==> config.mk <==
export PLATFORM = ihp-sg13g2
export DESIGN_NAME = pwr_en_seq
export DESIGN_NICKNAME = d
export VERILOG_FILES = /design/src/rtl/pwr_en_seq.sv
export SDC_FILE = /design/constraint.sdc
export NUM_CORES = 1
export LEC_CHECK = 0
export BUFFER_PORTS_ARGS = -buffer_cell sg13g2_buf_2
export CAP_MARGIN = 20
export CORE_MARGIN = 20
export CORE_UTILIZATION = 60
export CTS_CLUSTER_DIAMETER = 200
export DETAILED_ROUTE_END_ITERATION = 12
export MAX_ROUTING_LAYER = Metal4
export PLACE_DENSITY = 0.93
export SLEW_MARGIN = 20
export SYNTH_ARGS = -nofsm -noshare
export SYNTH_HDL_FRONTEND = slang
export SYNTH_SLANG_ARGS = --single-unit
==> constraint.sdc <==
create_clock -name clk100m -period 1.95 [get_ports clk100m]
set_input_delay 0.585 -clock clk100m [delete_from_list [all_inputs] [get_ports clk100m]]
set_output_delay 0.585 -clock clk100m [all_outputs]
set_load 0.02 [all_outputs]
==> src/rtl/pwr_en_seq.sv <==
// Power-enable sequencer: steps a masked lane pattern (static, ramp-up,
// walking-one, ramp-down) across NUM_MODULES enables, D cycles per step.
// Ports: clk100m, rstn (sync, active-low), start, abort, mode[1:0],
//   repeat_en, mask_in[N], dwell_cycles[DWELL_W] -> pwr_en_out[N], busy,
//   done (pulse per pass), step_idx[5:0].
module pwr_en_seq #(
  parameter int NUM_MODULES = 32,
  parameter int DWELL_W     = 32
) (
  input  logic                   clk100m,
  input  logic                   rstn,
  input  logic                   start,
  input  logic                   abort,
  input  logic [1:0]             mode,
  input  logic                   repeat_en,
  input  logic [NUM_MODULES-1:0] mask_in,
  input  logic [DWELL_W-1:0]     dwell_cycles,
  output logic [NUM_MODULES-1:0] pwr_en_out,
  output logic                   busy,
  output logic                   done,
  output logic [5:0]             step_idx
);

  typedef enum logic {
    IDLE,
    RUN
  } state_t;

  localparam logic [6:0] NM7 = 7'(NUM_MODULES);
  localparam logic [5:0] NM6 = 6'(NUM_MODULES);

  state_t                 state;
  logic [1:0]             mode_q;
  logic                   rep_q;
  logic [NUM_MODULES-1:0] mask_q;
  logic [DWELL_W-1:0]     dlim_q;
  logic [DWELL_W-1:0]     dcnt;
  logic [5:0]             last_q;
  logic [5:0]             step_q;
  logic [5:0]             step_nx;
  logic [DWELL_W-1:0]     dlim_in;

  function automatic logic [NUM_MODULES-1:0] pat(
    input logic [1:0] m,
    input logic [5:0] k
  );
    logic [NUM_MODULES-1:0] p;
    logic [6:0]             kk;
    logic [6:0]             ii;
    kk = {1'b0, k};
    p  = '0;
    for (int i = 0; i < NUM_MODULES; i++) begin
      ii = 7'(i);
      unique case (m)
        2'd0:    p[i] = 1'b1;
        2'd1:    p[i] = (ii < kk);
        2'd2:    p[i] = (ii == kk);
        default: p[i] = (ii < (NM7 - kk));
      endcase
    end
    return p;
  endfunction

  // Index of the final step of a pass (S-1).
  function automatic logic [5:0] last_of(input logic [1:0] m);
    logic [5:0] r;
    unique case (m)
      2'd0:    r = 6'd0;
      2'd2:    r = NM6 - 6'd1;
      default: r = NM6;
    endcase
    return r;
  endfunction

  // Store D-1 so an all-ones dwell never needs a wider counter.
  assign dlim_in  = (dwell_cycles == '0) ? '0
                  : dwell_cycles - DWELL_W'(1);
  assign step_nx  = step_q + 6'd1;
  assign step_idx = step_q;

  always_ff @(posedge clk100m) begin
    if (!rstn) begin
      state      <= IDLE;
      mode_q     <= '0;
      rep_q      <= 1'b0;
      mask_q     <= '0;
      dlim_q     <= '0;
      dcnt       <= '0;
      last_q     <= '0;
      step_q     <= '0;
      pwr_en_out <= '0;
      busy       <= 1'b0;
      done       <= 1'b0;
    end else begin
      done <= 1'b0;
      unique case (state)
        IDLE: begin
          if (start && !abort) begin
            state      <= RUN;
            mode_q     <= mode;
            rep_q      <= repeat_en;
            mask_q     <= mask_in;
            dlim_q     <= dlim_in;
            last_q     <= last_of(mode);
            dcnt       <= '0;
            step_q     <= '0;
            busy       <= 1'b1;
            pwr_en_out <= pat(mode, 6'd0) & mask_in;
          end
        end
        RUN: begin
          if (abort) begin
            state      <= IDLE;
            dcnt       <= '0;
            step_q     <= '0;
            busy       <= 1'b0;
            pwr_en_out <= '0;
          end else if (dcnt != dlim_q) begin
            dcnt <= dcnt + DWELL_W'(1);
          end else begin
            dcnt <= '0;
            if (step_q != last_q) begin
              step_q     <= step_nx;
              pwr_en_out <= pat(mode_q, step_nx) & mask_q;
            end else begin
              done   <= 1'b1;
              step_q <= '0;
              if (rep_q) begin
                pwr_en_out <= pat(mode_q, 6'd0) & mask_q;
              end else begin
                state      <= IDLE;
                busy       <= 1'b0;
                pwr_en_out <= '0;
              end
            end
          end
        end
        default: state <= IDLE;
      endcase
    end
  end

endmodule

==> ihp-sg13g2_excerpts/config.mk <==
# Some lines of ihp-sg13g2/config.mk
# The design's config.mk overrides what is set with ?=.
export DONT_USE_CELLS += \
sg13g2_lgcp_1 \
sg13g2_sighold \
sg13g2_slgcp_1 \
sg13g2_dfrbp_2
export IO_PLACER_V ?= Metal2
export IO_PLACER_H ?= Metal3
export CORE_MARGIN ?= 17.5
export PLACE_DENSITY ?= 0.65
export MIN_ROUTING_LAYER    ?= Metal2
export MAX_ROUTING_LAYER    ?= Metal5
==> ihp-sg13g2_excerpts/tech.lef <==
# Some lines of ihp-sg13g2/lef/sg13g2_tech.lef
LAYER Metal2
  TYPE ROUTING ;
  DIRECTION VERTICAL ;
  PITCH 0.48 ;
  WIDTH 0.20 ;
END Metal2
LAYER Metal3
  TYPE ROUTING ;
  DIRECTION HORIZONTAL ;
  PITCH 0.42 ;
  WIDTH 0.20 ;
END Metal3
LAYER Metal4
  TYPE ROUTING ;
  DIRECTION VERTICAL ;
  PITCH 0.48 ;
  WIDTH 0.20 ;
END Metal4
LAYER Metal5
  TYPE ROUTING ;
  DIRECTION HORIZONTAL ;
  PITCH 0.42 ;
  WIDTH 0.20 ;
END Metal5
# Some lines of ihp-sg13g2/lef/sg13g2_stdcell.lef
SITE CoreSite
  CLASS CORE ;
  SIZE 0.48 BY 3.78 ;
END CoreSite
==> ihp-sg13g2_excerpts/setRC.tcl <==
# Some lines of ihp-sg13g2/setRC.tcl
# Resistance in kohm and capacitance in pF, per um of wire. Final timing uses extracted values instead.
set_layer_rc -layer Metal2 -resistance 2.53519E-03 -capacitance 1.69121E-04
set_layer_rc -layer Metal3 -resistance 1.54329E-03 -capacitance 1.82832E-04
set_layer_rc -layer Metal4 -resistance 6.31424E-04 -capacitance 1.66454E-04
set_layer_rc -layer Metal5 -resistance 6.84051E-04 -capacitance 8.57431E-05
set_wire_rc -signal -resistance 2.07259E-03 -capacitance 1.73072E-04
set_wire_rc -clock -resistance 2.48603E-03 -capacitance 1.44812E-04
==> ihp-sg13g2_excerpts/cells.lib <==
/* An excerpt, not the whole library; the values are those that the flow read. It holds, for a
   selection of cell families, the type with the most instances after synthesis of run 1. Some cells
   of the worst setup path after layout of run 1 are included. Some of that path's arcs have their
   delay table, in full. Other cells, attributes and tables are omitted. */
/* ihp-sg13g2/lib/sg13g2_stdcell_typ_1p20V_25C.lib */
library (sg13g2_stdcell_typ_1p20V_25C) {
  delay_model : table_lookup;
  capacitive_load_unit (1,pf);
  leakage_power_unit : "1pW";
  time_unit : "1ns";
  voltage_unit : "1V";
  nom_temperature : 25;
  nom_voltage : 1.2;
  operating_conditions (sg13g2_stdcell_typ_1p20V_25C) {
    process : 1;
    temperature : 25;
    voltage : 1.2;
  }
  lu_table_template (TIMING_DELAY_7x7ds1) {
    variable_1 : input_net_transition;
    variable_2 : total_output_net_capacitance;
  }
  cell (sg13g2_a21oi_1) {
    area : 9.072;
    cell_leakage_power : 114.477;
    pin (Y) {
      direction : "output";
      function : "!((A1*A2)+B1)";
    }
    pin (A1) {
      direction : "input";
      capacitance : 0.00301392;
    }
    pin (A2) {
      direction : "input";
      capacitance : 0.00304949;
    }
    pin (B1) {
      direction : "input";
      capacitance : 0.00287829;
    }
  }
  cell (sg13g2_buf_1) {
    area : 7.2576;
    pin (X) {
      direction : "output";
      function : "A";
      timing () {
        related_pin : "A";
        timing_sense : positive_unate;
        timing_type : combinational;
        cell_rise (TIMING_DELAY_7x7ds1) {
          index_1 ("0.0186, 0.0966, 0.174, 0.3294, 0.6408, 1.263, 2.5074");
          index_2 ("0.001, 0.0234, 0.039, 0.0648, 0.108, 0.18, 0.3");
          values ( \
            "0.0497009, 0.115315, 0.158891, 0.230819, 0.350969, 0.551218, 0.884669", \
            "0.0829743, 0.149228, 0.192875, 0.26469, 0.385024, 0.585176, 0.91895", \
            "0.103788, 0.170779, 0.214343, 0.286279, 0.406452, 0.606907, 0.940268", \
            "0.132908, 0.202704, 0.246186, 0.317797, 0.437829, 0.63809, 0.971759", \
            "0.172056, 0.249008, 0.292117, 0.363637, 0.483223, 0.683356, 1.01661", \
            "0.224761, 0.315172, 0.358203, 0.429152, 0.5489, 0.747993, 1.08054", \
            "0.295565, 0.406667, 0.45348, 0.525325, 0.64542, 0.845755, 1.1786" \
          );
        }
      }
    }
    pin (A) {
      direction : "input";
      capacitance : 0.00226339;
    }
  }
  cell (sg13g2_dfrbpq_1) {
    area : 48.9888;
    cell_leakage_power : 510.516;
    pin (Q) {
      direction : "output";
      function : "IQ";
    }
    pin (CLK) {
      direction : "input";
      capacitance : 0.00276968;
    }
    pin (D) {
      direction : "input";
      capacitance : 0.00141962;
    }
    pin (RESET_B) {
      direction : "input";
      capacitance : 0.00508666;
    }
    ff (IQ,IQN) {
      clear : "RESET_B'";
      clocked_on : "CLK";
      next_state : "D";
    }
  }
  cell (sg13g2_nand2_1) {
    area : 7.2576;
    cell_leakage_power : 81.2456;
    pin (Y) {
      direction : "output";
      function : "!(A*B)";
    }
    pin (A) {
      direction : "input";
      capacitance : 0.00288593;
    }
    pin (B) {
      direction : "input";
      capacitance : 0.00297812;
    }
  }
  cell (sg13g2_o21ai_1) {
    area : 9.072;
    cell_leakage_power : 126.64;
    pin (Y) {
      direction : "output";
      function : "!((A1+A2)*B1)";
      timing () {
        related_pin : "A2";
        timing_sense : negative_unate;
        timing_type : combinational;
        cell_rise (TIMING_DELAY_7x7ds1) {
          index_1 ("0.0186, 0.0966, 0.174, 0.3294, 0.6408, 1.263, 2.5074");
          index_2 ("0.001, 0.0234, 0.039, 0.0648, 0.108, 0.18, 0.3");
          values ( \
            "0.0584838, 0.216364, 0.323736, 0.501108, 0.797254, 1.29094, 2.11355", \
            "0.0878974, 0.251992, 0.359716, 0.537206, 0.834034, 1.32767, 2.1505", \
            "0.108542, 0.286795, 0.394957, 0.572486, 0.869307, 1.3633, 2.186", \
            "0.138326, 0.351492, 0.466028, 0.646014, 0.942668, 1.43697, 2.25916", \
            "0.182284, 0.454787, 0.590403, 0.787454, 1.09313, 1.58775, 2.4096", \
            "0.246029, 0.602823, 0.773941, 1.01491, 1.36082, 1.8818, 2.7062", \
            "0.341258, 0.812032, 1.03885, 1.34698, 1.78162, 2.39048, 3.28783" \
          );
        }
      }
    }
    pin (A1) {
      direction : "input";
      capacitance : 0.00337155;
    }
    pin (A2) {
      direction : "input";
      capacitance : 0.0033406;
    }
    pin (B1) {
      direction : "input";
      capacitance : 0.00320963;
    }
  }
}
Cells and area after synthesis of run 1, for the excerpt's cell types
{"cell": "nand2_1", "count": 183, "total_area_um2": 1328.1}
{"cell": "dfrbpq_1", "count": 141, "total_area_um2": 6907.4}
{"cell": "o21ai_1", "count": 110, "total_area_um2": 997.9}
{"cell": "a21oi_1", "count": 86, "total_area_um2": 780.2}
{"cell": "buf_1", "count": 75, "total_area_um2": 544.3}
{"cell": "other types (30)", "count": 656, "total_area_um2": 7187.7}
{"cell": "all cells", "count": 1251, "total_area_um2": 17745.7}

Worst setup path after layout of run 1, arc by arc
Extracted parasitics: loads include the wires, and delays are computed at the effective capacitance, not at the whole load.
{"block": "layout_path_start", "path_type": "register to register", "launch_clock_arrival_ns": 0.3716}
{"cell": "dfrbpq_1", "pins": "CLK->Q", "edges": "rise->rise", "wire_delay_in_ns": 0.0000, "input_slew_ns": 0.0244, "load_cap_pF": 0.0362, "arc_delay_ns": 0.2593}
{"cell": "xor2_1", "pins": "A->X", "edges": "rise->fall", "wire_delay_in_ns": 0.0010, "input_slew_ns": 0.1518, "load_cap_pF": 0.0181, "arc_delay_ns": 0.1727}
{"cell": "nor4_2", "pins": "D->Y", "edges": "fall->rise", "wire_delay_in_ns": 0.0006, "input_slew_ns": 0.1323, "load_cap_pF": 0.0154, "arc_delay_ns": 0.1839}
{"cell": "buf_1", "pins": "A->X", "edges": "rise->rise", "wire_delay_in_ns": 0.0004, "input_slew_ns": 0.1914, "load_cap_pF": 0.0042, "arc_delay_ns": 0.1166}
{"cell": "and4_1", "pins": "C->X", "edges": "rise->rise", "wire_delay_in_ns": 0.0000, "input_slew_ns": 0.0334, "load_cap_pF": 0.0320, "arc_delay_ns": 0.2487}
{"cell": "a21oi_1", "pins": "A1->Y", "edges": "rise->fall", "wire_delay_in_ns": 0.0007, "input_slew_ns": 0.1473, "load_cap_pF": 0.0155, "arc_delay_ns": 0.1580}
{"cell": "buf_2", "pins": "A->X", "edges": "fall->fall", "wire_delay_in_ns": 0.0003, "input_slew_ns": 0.1234, "load_cap_pF": 0.0494, "arc_delay_ns": 0.1715}
{"cell": "o21ai_1", "pins": "A2->Y", "edges": "fall->rise", "wire_delay_in_ns": 0.0006, "input_slew_ns": 0.0855, "load_cap_pF": 0.0370, "arc_delay_ns": 0.3405}
{"cell": "nor2_1", "pins": "A->Y", "edges": "rise->fall", "wire_delay_in_ns": 0.0004, "input_slew_ns": 0.3860, "load_cap_pF": 0.0090, "arc_delay_ns": 0.1398}
{"block": "layout_capture", "arrival_ns": 2.1667, "required_time_ns": 2.1826, "slack_ns": 0.0159}

==> results of run 1 <==
## logic make-up (layout without fill, tap and decap cells)
kind of cell              after synthesis  count (layout)
buffers and inverters                 196             390
xor gates and xnor gates               67              67
muxes                                  12              12
DFF                                   141             141
AOI/OAI and AO/OA                     295             295
and+or+nand+nor                       539             539
other                                   1             141
## Yosys cell counts
master / instances
sg13g2_inv_1: 59
sg13g2_buf_8: 2
sg13g2_nor3_1: 32
sg13g2_or2_1: 9
sg13g2_buf_4: 16
sg13g2_mux2_1: 12
sg13g2_and2_1: 28
sg13g2_nand2_1: 183
sg13g2_nand2_2: 1
sg13g2_a21o_1: 14
sg13g2_a21oi_1: 86
sg13g2_and3_1: 2
sg13g2_nor2_1: 66
sg13g2_tiehi: 1
sg13g2_and3_2: 1
sg13g2_xor2_1: 52
sg13g2_nand3b_1: 17
sg13g2_dfrbpq_1: 141
sg13g2_o21ai_1: 110
sg13g2_nor2b_1: 12
sg13g2_buf_1: 75
sg13g2_a221oi_1: 57
sg13g2_buf_2: 44
sg13g2_nor4_1: 16
sg13g2_xnor2_1: 15
sg13g2_nor3_2: 4
sg13g2_or4_1: 15
sg13g2_nand3_1: 49
sg13g2_a22oi_1: 26
sg13g2_nor4_2: 13
sg13g2_or3_1: 8
sg13g2_nand4_1: 53
sg13g2_and4_1: 11
sg13g2_a21oi_2: 2
sg13g2_nand2b_1: 19
## what timing repair did
item / 4_1_cts / 5_1_grt
setup buffers: 1 / 3
setup endpoints to repair: 6 / 38
endpoints found under the hold margin: 0 / 0
hold buffers: 0 / 0
gates resized for setup: 0 / 4
gates cloned: 0 / 0
pin swaps: 2 / 4
## layout make-up
class	count	share of cell area, %
Multi-Input combinational cell	913	43.5
Tie cell	141	4.79
Sequential cell	141	32.3
Clock buffer	49	7.04
Clock inverter	13	0.331
Timing Repair Buffer	269	10.5
Inverter	59	1.50
## worst max path at each step
stage / from / end / depth (start not counted)
after global placement: dwell_cycles[6] / dlim_q[27] / 8
after CTS: dcnt[13] / dcnt[29] / 9
after detailed placement: dwell_cycles[6] / dlim_q[29] / 8
after global routing: dcnt[15] / dcnt[29] / 10
after floorplan: dwell_cycles[0] / dlim_q[10] / 9
final: dcnt[23] / dcnt[7] / 8
## flip-flops by register name, summed over array words and instances, names as in the netlist
name        cells
last_q          1
mask_q         32
busy            1
rep_q           1
step_idx        6
dcnt           32
state           1
pwr_en_out     32
mode_q          2
dlim_q         32
done            1
## power by group
| group | total (mW) | switching, mW | internal [mW] |
|---|---|---|---|
| Combinational | 0.733 | 0.474 | 0.259 |
| Clock | 3.60 | 1.15 | 2.45 |
| Sequential | 4.12 | 0.0538 | 4.06 |
## metrics by stage
step	instance area [um2]	power [mW]	instances	setup TNS, ps	hold WS (ps)
6_report	21400	8.45	1585	0	296
5_1_grt	21400	8.64	1585	-280	310
4_1_cts	21300	8.37	1582	0	293
3_5_place_dp	19700	4.80	1519	0	287
3_3_place_gp	19700	4.78	1519	0	284
2_1_floorplan	18800	4.54	1391	0	270
## worst max-delay path: stages, from the launching register on
cell and delay (ps):
sg13g2_dfrbpq_1 260, sg13g2_xor2_1 170, sg13g2_nor4_2 180, sg13g2_buf_1 120, sg13g2_and4_1 250, sg13g2_a21oi_1 160
sg13g2_buf_2 170, sg13g2_o21ai_1 340, sg13g2_nor2_1 140
## per-layer routing
layer   up-vias  GRT usage [%]  wire [um]
Metal1     5033              -          -
Metal2     5236           35.6      22100
Metal3     1193           21.8      21800
Metal4        0           2.31       7140
Metal5        -              -          0
## placed cells by master, fill, tap and decap left out, types with 17 or more instances in the layout
master / synthesis / routed
sg13g2_inv_1: 59 / 72
sg13g2_dfrbpq_1: 141 / 139
sg13g2_xor2_1: 52 / 52
sg13g2_o21ai_1: 110 / 110
sg13g2_and2_1: 28 / 28
sg13g2_nand3_1: 49 / 49
sg13g2_a21oi_1: 86 / 86
sg13g2_a22oi_1: 26 / 26
sg13g2_nor2_1: 66 / 66
sg13g2_tiehi: 1 / 141
sg13g2_buf_2: 44 / 131
sg13g2_nand4_1: 53 / 53
sg13g2_buf_8: 2 / 36
sg13g2_nor3_1: 32 / 32
sg13g2_nand2b_1: 19 / 19
sg13g2_buf_1: 75 / 133
sg13g2_a221oi_1: 57 / 57
sg13g2_nand2_1: 183 / 183
sg13g2_nand3b_1: 17 / 17
==> impl_summary.md, run 1 <==
Global routing
The number of global-route vias before repair is 10,700. The total global routing track utilization is 20.1%. The first global-routing pass estimated 75,500 um of wire. Global routing finished with a remaining overflow of 0.

The number of antenna violations at the first check in global routing is 0. The largest net degree at the start of global routing is 17.

STA
On the final layout, the worst clock skew is 12.3 ps. After layout, the worst path uses 99.2% of the clock period. The hold violation count in the final report came to 0. Setup violations remaining at the end of the flow were counted as 0. The number of max-fanout violations in the final report was 1. The number of max-slew violations in the final report is 0. Setup repair after global routing could not meet its margin everywhere. The worst-case headroom to the max-slew limit is 77.6%. Static timing analysis puts the maximum clock frequency at 517 MHz.

The worst-case setup margin in the final layout is 15.9 ps. For the pin with the worst max-slew slack, the measured transition is 563 ps. The minimum clock period after layout is 1930 ps.

Worst setup path
The minimum setup slack among reg-to-reg paths is 20 ps. STA puts the critical path data arrival time at 2170 ps. The critical path launch point type is a flip-flop. The endpoint class of the critical path is a flip-flop.

STA puts the critical path data required time at 2180 ps. The startpoint identified for the worst register-to-register timing path is dcnt[23]. The worst reg-to-reg path cell count is 8. The start-to-end type of the worst setup path is flip-flop to flip-flop. The capture instance of the worst register-to-register path is dcnt[7]. The top fanout value on the critical path is 7.

Finish
The net total in the final layout is 1,645. The sequential cell area is 6910 um2. Cells fill 75.0% of the core in the end. Summing all multi-input logic gate instances after layout gives 9290 um2. The number of antenna diodes in the final layout is 0.

The share of layout cells above drive strength 1 is 13.1%. The area growth from synthesis to layout is 20.4%. The final-layout fill cell count is 1,138.

Power and ir drop
IR analysis of the VDD net gives a maximum drop of 6490 uV. The power per cell area is 396 nW/um2. In this run the static leakage power is 603 nW.

Drt
The mean number of vias per cell is 7.23. The average detailed-routed wire length per instance is 32.2 um. The number of vias in the routed layout is 11,500. For this run, design rule violations remaining after detail routing come to 0. The aggregate routed wire length is 51,000 um. The DRC marker count from the first detailed-route iteration is 1,413.

The residual antenna-violating net count after detailed routing is 0. Before antenna repair, the detailed router went through 6 iterations.

Logic synthesis
After Yosys synthesis, XOR and XNOR cells account for 5.48% of the synthesized area. In the synthesized netlist, mux cells make up 1.23% of the area. Counting every instance in the synthesized netlist gives 1,251. By area, the combinational part of the netlist is dominated by simple AND/OR/NAND/NOR gates.

A synthesized cell averages 14.2 um2. The unique cell type count in the Yosys netlist is 35. The flop and latch count out of synthesis is 141. The Yosys warning count is 1. The synthesized netlist devotes 28.2% of its cell area to simple gates. The share of the synthesized area in compound gates (AO/OA/AOI/OAI) is 17.4%. The top cell type by total area after synthesis is sg13g2_dfrbpq_1.

The fraction of synthesized cell area taken by the top area cell type is 38.9%. In this run the cell area of the synthesized design comes to 17,700 um2. The share of the Yosys chip area taken by registers is 38.9%. Ranked by total cell area, the synthesized netlist is headed by sg13g2_dfrbpq_1 39%, sg13g2_nand2_1 7.5%, sg13g2_o21ai_1 5.6%, sg13g2_a221oi_1 4.7%, sg13g2_a21oi_1 4.4%.

Place
The final estimated routing congestion in global placement is 0.799. The placed wire-length estimate after detailed placement is 35,000 um. Buffers placed on the I/O ports in this run total 110. The worst slack after detailed placement is 25.5 ps.

CTS
The buffer type at the clock tree root is sg13g2_buf_8. The H-tree was split into 5 levels. No sink is reached through more buffers than the 3 on the longest clock path. The TritonCTS clock tree is built.

The number of clock sinks is 141. The clock latency reported for the late side of the worst-skew pair is 380 ps. The clock transition at the register clock pins on the worst setup and hold paths after CTS is 30 ps. Clock tree synthesis inserted a total of 49 buffers.

Outcome
The final reports fail on fanout limit. The run finished, with violations left.

Run
The max-cap violation count is 0.

Floorplanning
The vertical extent of the die is 212 um. The number of ports placed on the die boundary is 111. The width of the chip is 212 um. The die footprint is 44,900 um2. The effective utilization at floorplan is 62.3%.

The core region is 28,500 um2. The well-tap cell count is 0. In this run the core area contains 44 standard-cell rows.

Worst hold path
The hold-critical path endpoint is dlim_q[19]. The tightest min-delay check is of the flip-flop to flip-flop type. The count of cells along the worst hold path is 2. The start point of the worst min-delay path is dlim_q[19].
(Power assumes the default switching activity.)
==> inputs of run 2 (changes only) <==
- CTS_CLUSTER_DIAMETER: 200 -> not set
- MAX_ROUTING_LAYER: Metal4 -> not set
==> impl_summary.md, run 2 (same netlist as run 1, synthesis figures left out) <==
Outcome
The run finished, with violations left. The checks that failed: fanout limit.

Drt
The residual antenna-violating net count after detailed routing is 0 (unchanged). The detailed-router iteration count before antenna repair is 7 (+1). The wire length on Metal3 is 20,900 um (-3.9%). The mean number of vias per cell is 7.17 (-0.84%). The number of remaining DRC errors is 0 (unchanged). The aggregate routed wire length is 50,800 um (-0.56%).

The DRC marker count from the first detailed-route iteration is 1,267 (-10%). The total routed wire length on the Metal2 layer is 22,000 um (-0.45%). The number of vias in the routed layout is 11,400 (-0.84%).

The routed wire length on Metal4 is 6960 um (-2.6%). The average detailed-routed wire length per instance was 32.0 um (-0.56%).

Place
The cell count after placement is 1,519 (unchanged). The final estimated routing congestion in global placement was 0.629 (-21%). The worst slack after detailed placement came to 25.5 ps (unchanged). The count of input and output buffers is 110 (unchanged).

The placed wire-length estimate after detailed placement was 35,000 um (unchanged).

CTS
The deepest clock path buffer count is 3 (unchanged). The hold buffer count at cts is 0 (unchanged). The clock latency reported for the late side of the worst-skew pair was 380 ps (about the same). The number of clock sinks was 141 (unchanged). The number of levels the H-tree was split into is 5 (unchanged). The clock transition at the register clock pins on the worst setup and hold paths after CTS is 30 ps (about the same). The buffer type at the clock tree root is sg13g2_buf_8.

The TritonCTS clock tree is built. The TritonCTS buffer count is 49 (unchanged).

Finish
The area growth from synthesis to layout is 20.4% (unchanged). The final instance count without filler cells came to 1,585 (unchanged). The combined area of the multi-input logic cells is 9290 um2 (unchanged). The antenna diode count is 0 (unchanged). The net total in the final layout came to 1,645 (unchanged).

The share of layout cells above drive strength 1 came to 13.1% (unchanged). The sequential cell area is 6910 um2 (unchanged). The final-layout fill cell count is 1,138 (unchanged). Leaving out fill and tap cells, the most frequent cells in the layout are 183 x sg13g2_nand2_1, 141 x sg13g2_tiehi, 139 x sg13g2_dfrbpq_1. The library cell used most frequently in the layout, excluding fill and tap cells, is sg13g2_nand2_1.

Global routing
The total global routing track utilization came to 14.5% (-5.6 points). The number of global-route vias before repair was 10,600 (-0.49%). The total global routing overflow is 0 (unchanged). The number of antenna violations at the first check in global routing is 0 (unchanged). The first-pass GRT wire length is 75,400 um (-0.19%). The largest net degree at the start of global routing is 17 (unchanged).

Floorplanning
The number of ports placed on the die boundary is 111 (unchanged). The vertical extent of the die is 212 um (unchanged). The width of the chip was 212 um (unchanged). The die footprint is 44,900 um2 (unchanged).

The core outline area is 28,500 um2 (unchanged). The well-tap cell count was 0 (unchanged). The effective utilization at floorplan was 62.3% (unchanged). The number of placement rows is 44 (unchanged).

Power and ir drop
The share of total power in combinational logic was 8.6% (about the same). The peak ir drop on the vdd network is 6480 uV (about the same). The reported leakage power is 603 nW (unchanged). The sequential share of power came to 48.7% (about the same). The internal cell power is 6.77 mW (about the same). The clock share of power was 42.7% (about the same). The power per cell area is 395 nW/um2 (about the same). The switching portion of total power is 19.8% (-0.058 points). The total net switching power is 1.67 mW (-0.37%).

Worst setup path
The delay contributed by the slowest stage of the critical path was 350 ps (about the same). STA classifies the critical path startpoint as a flip-flop. The data arrival time at the worst-slack endpoint is 2160 ps (about the same). The required time reported for the critical path endpoint came to 2180 ps (about the same). The buffers plus inverters on the worst setup path is 2 (unchanged). The instance count on the critical path is 8 (unchanged). Broken down by cell family, the worst path's largest delay share belongs to simple AND/OR/NAND/NOR gates. The highest-delay cell along the critical path is sg13g2_o21ai_1. The top fanout value on the critical path came to 7 (unchanged).

The start-to-end type of the worst setup path is flip-flop to flip-flop. Walking the worst path, the cells encountered are xor2_1, nor4_2, buf_1, and4_1, a21oi_1, buf_2, o21ai_1, nor2_1. The worst reg-to-reg path cell count came to 8 (unchanged). The worst setup path is captured at a flip-flop.

STA
The final worst clock skew is 11.4 ps (-0.882 ps). The maximum clock frequency is 519 MHz (+0.43%). The minimum clock period after layout is 1930 ps (-8.30 ps).

The pin slew with the least headroom to its limit is 495 ps (-68.1 ps). The hold violation count in the final report was 0 (unchanged). The share of the clock period used by the worst path is 98.8% (-0.43 points).

The worst-case setup margin in the final layout is 24.2 ps (+8.30 ps). The worst-case headroom to the max-slew limit is 80.3% (+2.7 points). The count of final setup violators is 0 (unchanged). The number of max-slew violations in the final report was 0 (unchanged). The hold slack is 297 ps (+1.51 ps).

Setup repair after global routing could not meet its margin everywhere. The number of max-fanout violations in the final report is 1 (unchanged).

Run
The max-cap violation count is 0 (unchanged).

Worst hold path
The worst min-delay path class is flip-flop to flip-flop. The count of cells along the worst hold path is 2 (unchanged).
==> run 2: cell counts in the layout (fill, tap and decap cells not counted) <==
No cell type changed its count.
==> run 2: stage by stage <==
stage	total power, mW	setup TNS [ps]	util, %	instance area, um2
2_1_floorplan	4.54	0	-	18800
3_3_place_gp	4.78	0	69.3	19700
3_5_place_dp	4.80	0	69.3	19700
4_1_cts	8.37	0	74.9	21300
5_1_grt	8.64	-261	75.0	21400
6_report	8.45	0	75.0	21400
==> run 2: timing repair <==
action | 4_1_cts | 5_1_grt
pin swaps | 2 | 4
resized for setup | 0 | 4
endpoints found under the setup margin | 6 | 38
setup buffers | 1 | 3
cloned | 0 | 0
==> run 2: path summary, 6_finish.rpt <==
kind | slack (ps) | endpoint | start
worst max-delay path | 20 | dcnt[7] | dcnt[23]
worst min-delay path | 300 | mask_q[25] | mask_q[25]
worst max register to register | 20 | dcnt[7] | dcnt[23]
worst min register to register | 300 | mask_q[25] | mask_q[25]
==> run 2: tightest hold or removal path: stages (launching register included) <==
cell             delay (ps)
sg13g2_dfrbpq_1         170
sg13g2_nand2_1           40
sg13g2_a21oi_1           50
==> run 2: per-layer routing <==
metal   share of wire, %  GRT usage (%)
Metal5               1.7          0.395
Metal3                41           21.4
Metal2                43           35.5
Metal4                14           2.49
==> run 2: layout make-up <==
type	count	area share (%)
clock buffers	49	7.04
clock inverters	13	0.331
inverters	59	1.50
multi-input cells	913	43.5
flip-flops and latches	141	32.3
tie cells	141	4.79
repair buffers	269	10.5
==> run 2: power groups by stage <==
stage	combinational, mW	clock (mW)	sequential (mW)
finish	0.727	3.60	4.12
global route	0.778	3.74	4.12
CTS	0.688	3.57	4.11
detailed placement	0.662	0	4.14
global placement	0.641	0	4.14
floorplan	0.386	0	4.15
==> inputs of run 3 (changes only) <==
- CORE_UTILIZATION: 60 -> 55
- PLACE_DENSITY: 0.93 -> 0.72
==> impl_summary.md, run 3 (same netlist as run 1, synthesis figures left out) <==
Finish
The final-layout fill cell count is 1,593 (+40%). The library cell used most frequently in the layout, excluding fill and tap cells, is sg13g2_nand2_1. In the layout the commonest cells are 183 x sg13g2_nand2_1, 154 x sg13g2_buf_1, 141 x sg13g2_dfrbpq_1, 141 x sg13g2_tiehi, 131 x sg13g2_buf_2. The sequential cell area came to 6910 um2 (about the same). The antenna diode count is 0 (unchanged). The area growth from synthesis to layout is 21.2%.

The share of layout cells above drive strength 1 is 12.8% (-0.30 points). The net total in the final layout is 1,666 (+1.3%). The combined area of the multi-input logic cells is 9290 um2 (unchanged).

Place
The placed wire-length estimate after detailed placement is 35,400 um (+1.3%). The final estimated routing congestion in global placement came to 0.675 (+7.3%). The worst slack after detailed placement was 16.2 ps (-9.33 ps). The count of input and output buffers is 110 (unchanged).

Power and ir drop
The peak ir drop on the vdd network came to 13,600 uV (+110%). The reported leakage power was 706 nW (+17%). The power per cell area came to 389 nW/um2 (-1.6%).

Drt
The routed wire length on Metal4 is 3030 um (-56%). The number of remaining DRC errors was 0 (unchanged). The DRC marker count from the first detailed-route iteration is 741 (-42%). The residual antenna-violating net count after detailed routing is 0 (unchanged).

The total routed wire length on the Metal2 layer is 20,100 um (-8.6%). The detailed-router iteration count before antenna repair is 5 (-2). The aggregate routed wire length is 45,100 um (-11%). The mean number of vias per cell was 6.37 (-11%). The wire length on Metal3 is 21,500 um (+2.8%).

The average detailed-routed wire length per instance was 28.1 um (-12%). The number of vias in the routed layout is 10,200 (-10%).

CTS
The TritonCTS buffer count is 49 (unchanged). The clock latency reported for the late side of the worst-skew pair is 370 ps (about the same). The count of cells resized by post-cts repair was 0 (unchanged). The hold buffer count at cts is 0 (unchanged).

The number of clock sinks is 141 (unchanged). The number of buffers inserted by post-CTS setup repair came to 0 (-1). The number of levels the H-tree was split into is 5 (unchanged). The clock transition at the register clock pins on the worst setup and hold paths after CTS is 30 ps (about the same). TritonCTS built the clock tree. CTS placed an instance of sg13g2_buf_8 at the clock tree root. The deepest clock path buffer count is 3 (unchanged).

STA
The worst-case setup margin in the final layout is 178 ps (+154 ps). The minimum clock period after layout is 1770 ps (-154 ps). The number of max-fanout violations in the final report is 1 (unchanged).

The number of max-slew violations in the final report came to 0 (unchanged). The share of the clock period used by the worst path is 90.9% (-7.9 points). The count of final setup violators is 0 (unchanged). The maximum clock frequency is 564 MHz (+8.7%). The worst-case headroom to the max-slew limit is 82.3% (+2.0 points). The hold violation count in the final report is 0 (unchanged). Setup repair after global routing left no endpoint under its margin. The setup TNS is 0 ps (unchanged).

The pin slew with the least headroom to its limit came to 444 ps (-50.5 ps). The final worst clock skew is 7.00 ps (-4.43 ps).

Floorplanning
The vertical extent of the die was 220 um (+3.6%). The number of placement rows came to 46 (+4.5%). The die footprint came to 48,200 um2 (+7.3%). The width of the chip is 220 um (+3.6%).

The well-tap cell count is 0 (unchanged). The core outline area is 31,100 um2 (+9.2%). The effective utilization at floorplan is 57.0% (-5.3 points).

The number of ports placed on the die boundary was 111 (unchanged).

Global routing
The first-pass GRT wire length was 69,100 um (-8.3%). The largest net degree at the start of global routing came to 17 (unchanged). The number of global-route vias before repair is 10,100 (-4.5%). The total global routing track utilization came to 12.3% (-2.1 points). The number of antenna violations at the first check in global routing is 0 (unchanged).

The total global routing overflow is 0 (unchanged).

Worst setup path
The worst setup path is of the flip-flop to flip-flop kind. Among all stages on the critical path, the largest delay is contributed by sg13g2_a22oi_1. The data arrival time at the worst-slack endpoint is 2030 ps (-130 ps).

The worst setup path is launched from a flip-flop. Walking the worst path, the cells encountered are nor4_1, a22oi_1, nor2_1, buf_1, nand3b_1, a221oi_1, mux2_1. The family with the most delay on the worst path is compound AO/OA/AOI/OAI gates. The buffers plus inverters on the worst setup path is 1 (-1).

The top fanout value on the critical path came to 8 (+1). The endpoint class of the critical path is a flip-flop. The delay contributed by the slowest stage of the critical path is 360 ps (about the same).

The required time reported for the critical path endpoint came to 2200 ps (+20 ps).

Outcome
The checks that failed: fanout limit. The flow ran to the end, but the final reports show violations.

Run
The max-cap violation count came to 0 (unchanged).

Worst hold path
The path class of the tightest hold or removal check is flip-flop to flip-flop.
## run 3: per-layer routing
metal	track usage, %	part of all wire (%)
Metal3	21.5	48
Metal4	0.788	6.7
Metal5	0.0649	0.89
Metal2	27.6	45
## run 3: path summary, 6_finish.rpt
check         startpoint              to  slack, ps  cells past startpoint
max reg2reg  step_idx[3]  pwr_en_out[10]        180                      7
min           dlim_q[17]      dlim_q[17]        290                      2
min reg2reg   dlim_q[17]      dlim_q[17]        290                      2
max          step_idx[3]  pwr_en_out[10]        180                      7
## run 3: final cells by class
class	count	area share (%)
Sequential cell	141	32.1
Inverter	59	1.49
Tie cell	141	4.76
Clock buffer	49	6.99
Timing Repair Buffer	290	11.1
Clock inverter	13	0.329
Multi-Input combinational cell	913	43.2
## run 3: through the flow
stage / total power, mW / instance area (um2) / util, % / instances / hold WS (ps)
5_1_grt: 8.60 / 21500 / 69.1 / 1606 / 310
6_report: 8.36 / 21500 / 69.1 / 1606 / 292
3_5_place_dp: 4.81 / 19900 / 64.0 / 1544 / 285
4_1_cts: 8.36 / 21500 / 69.1 / 1606 / 293
3_3_place_gp: 4.80 / 19900 / 64.0 / 1544 / 282
2_1_floorplan: 4.54 / 18800 / - / 1391 / 270
## run 3: worst reg2reg max path, delay by kind of cell (launching register included)
kind,cells,stage delay [ps]
buffers and inverters,1,150
muxes,1,150
AOI/OAI and AO/OA,2,620
DFF,1,290
and+or+nand+nor,3,430
## run 3: power breakdown
group,internal (mW),switching (mW),total (mW)
combinational,0.253,0.431,0.685
clock,2.45,1.12,3.57
sequential,4.06,0.0450,4.11
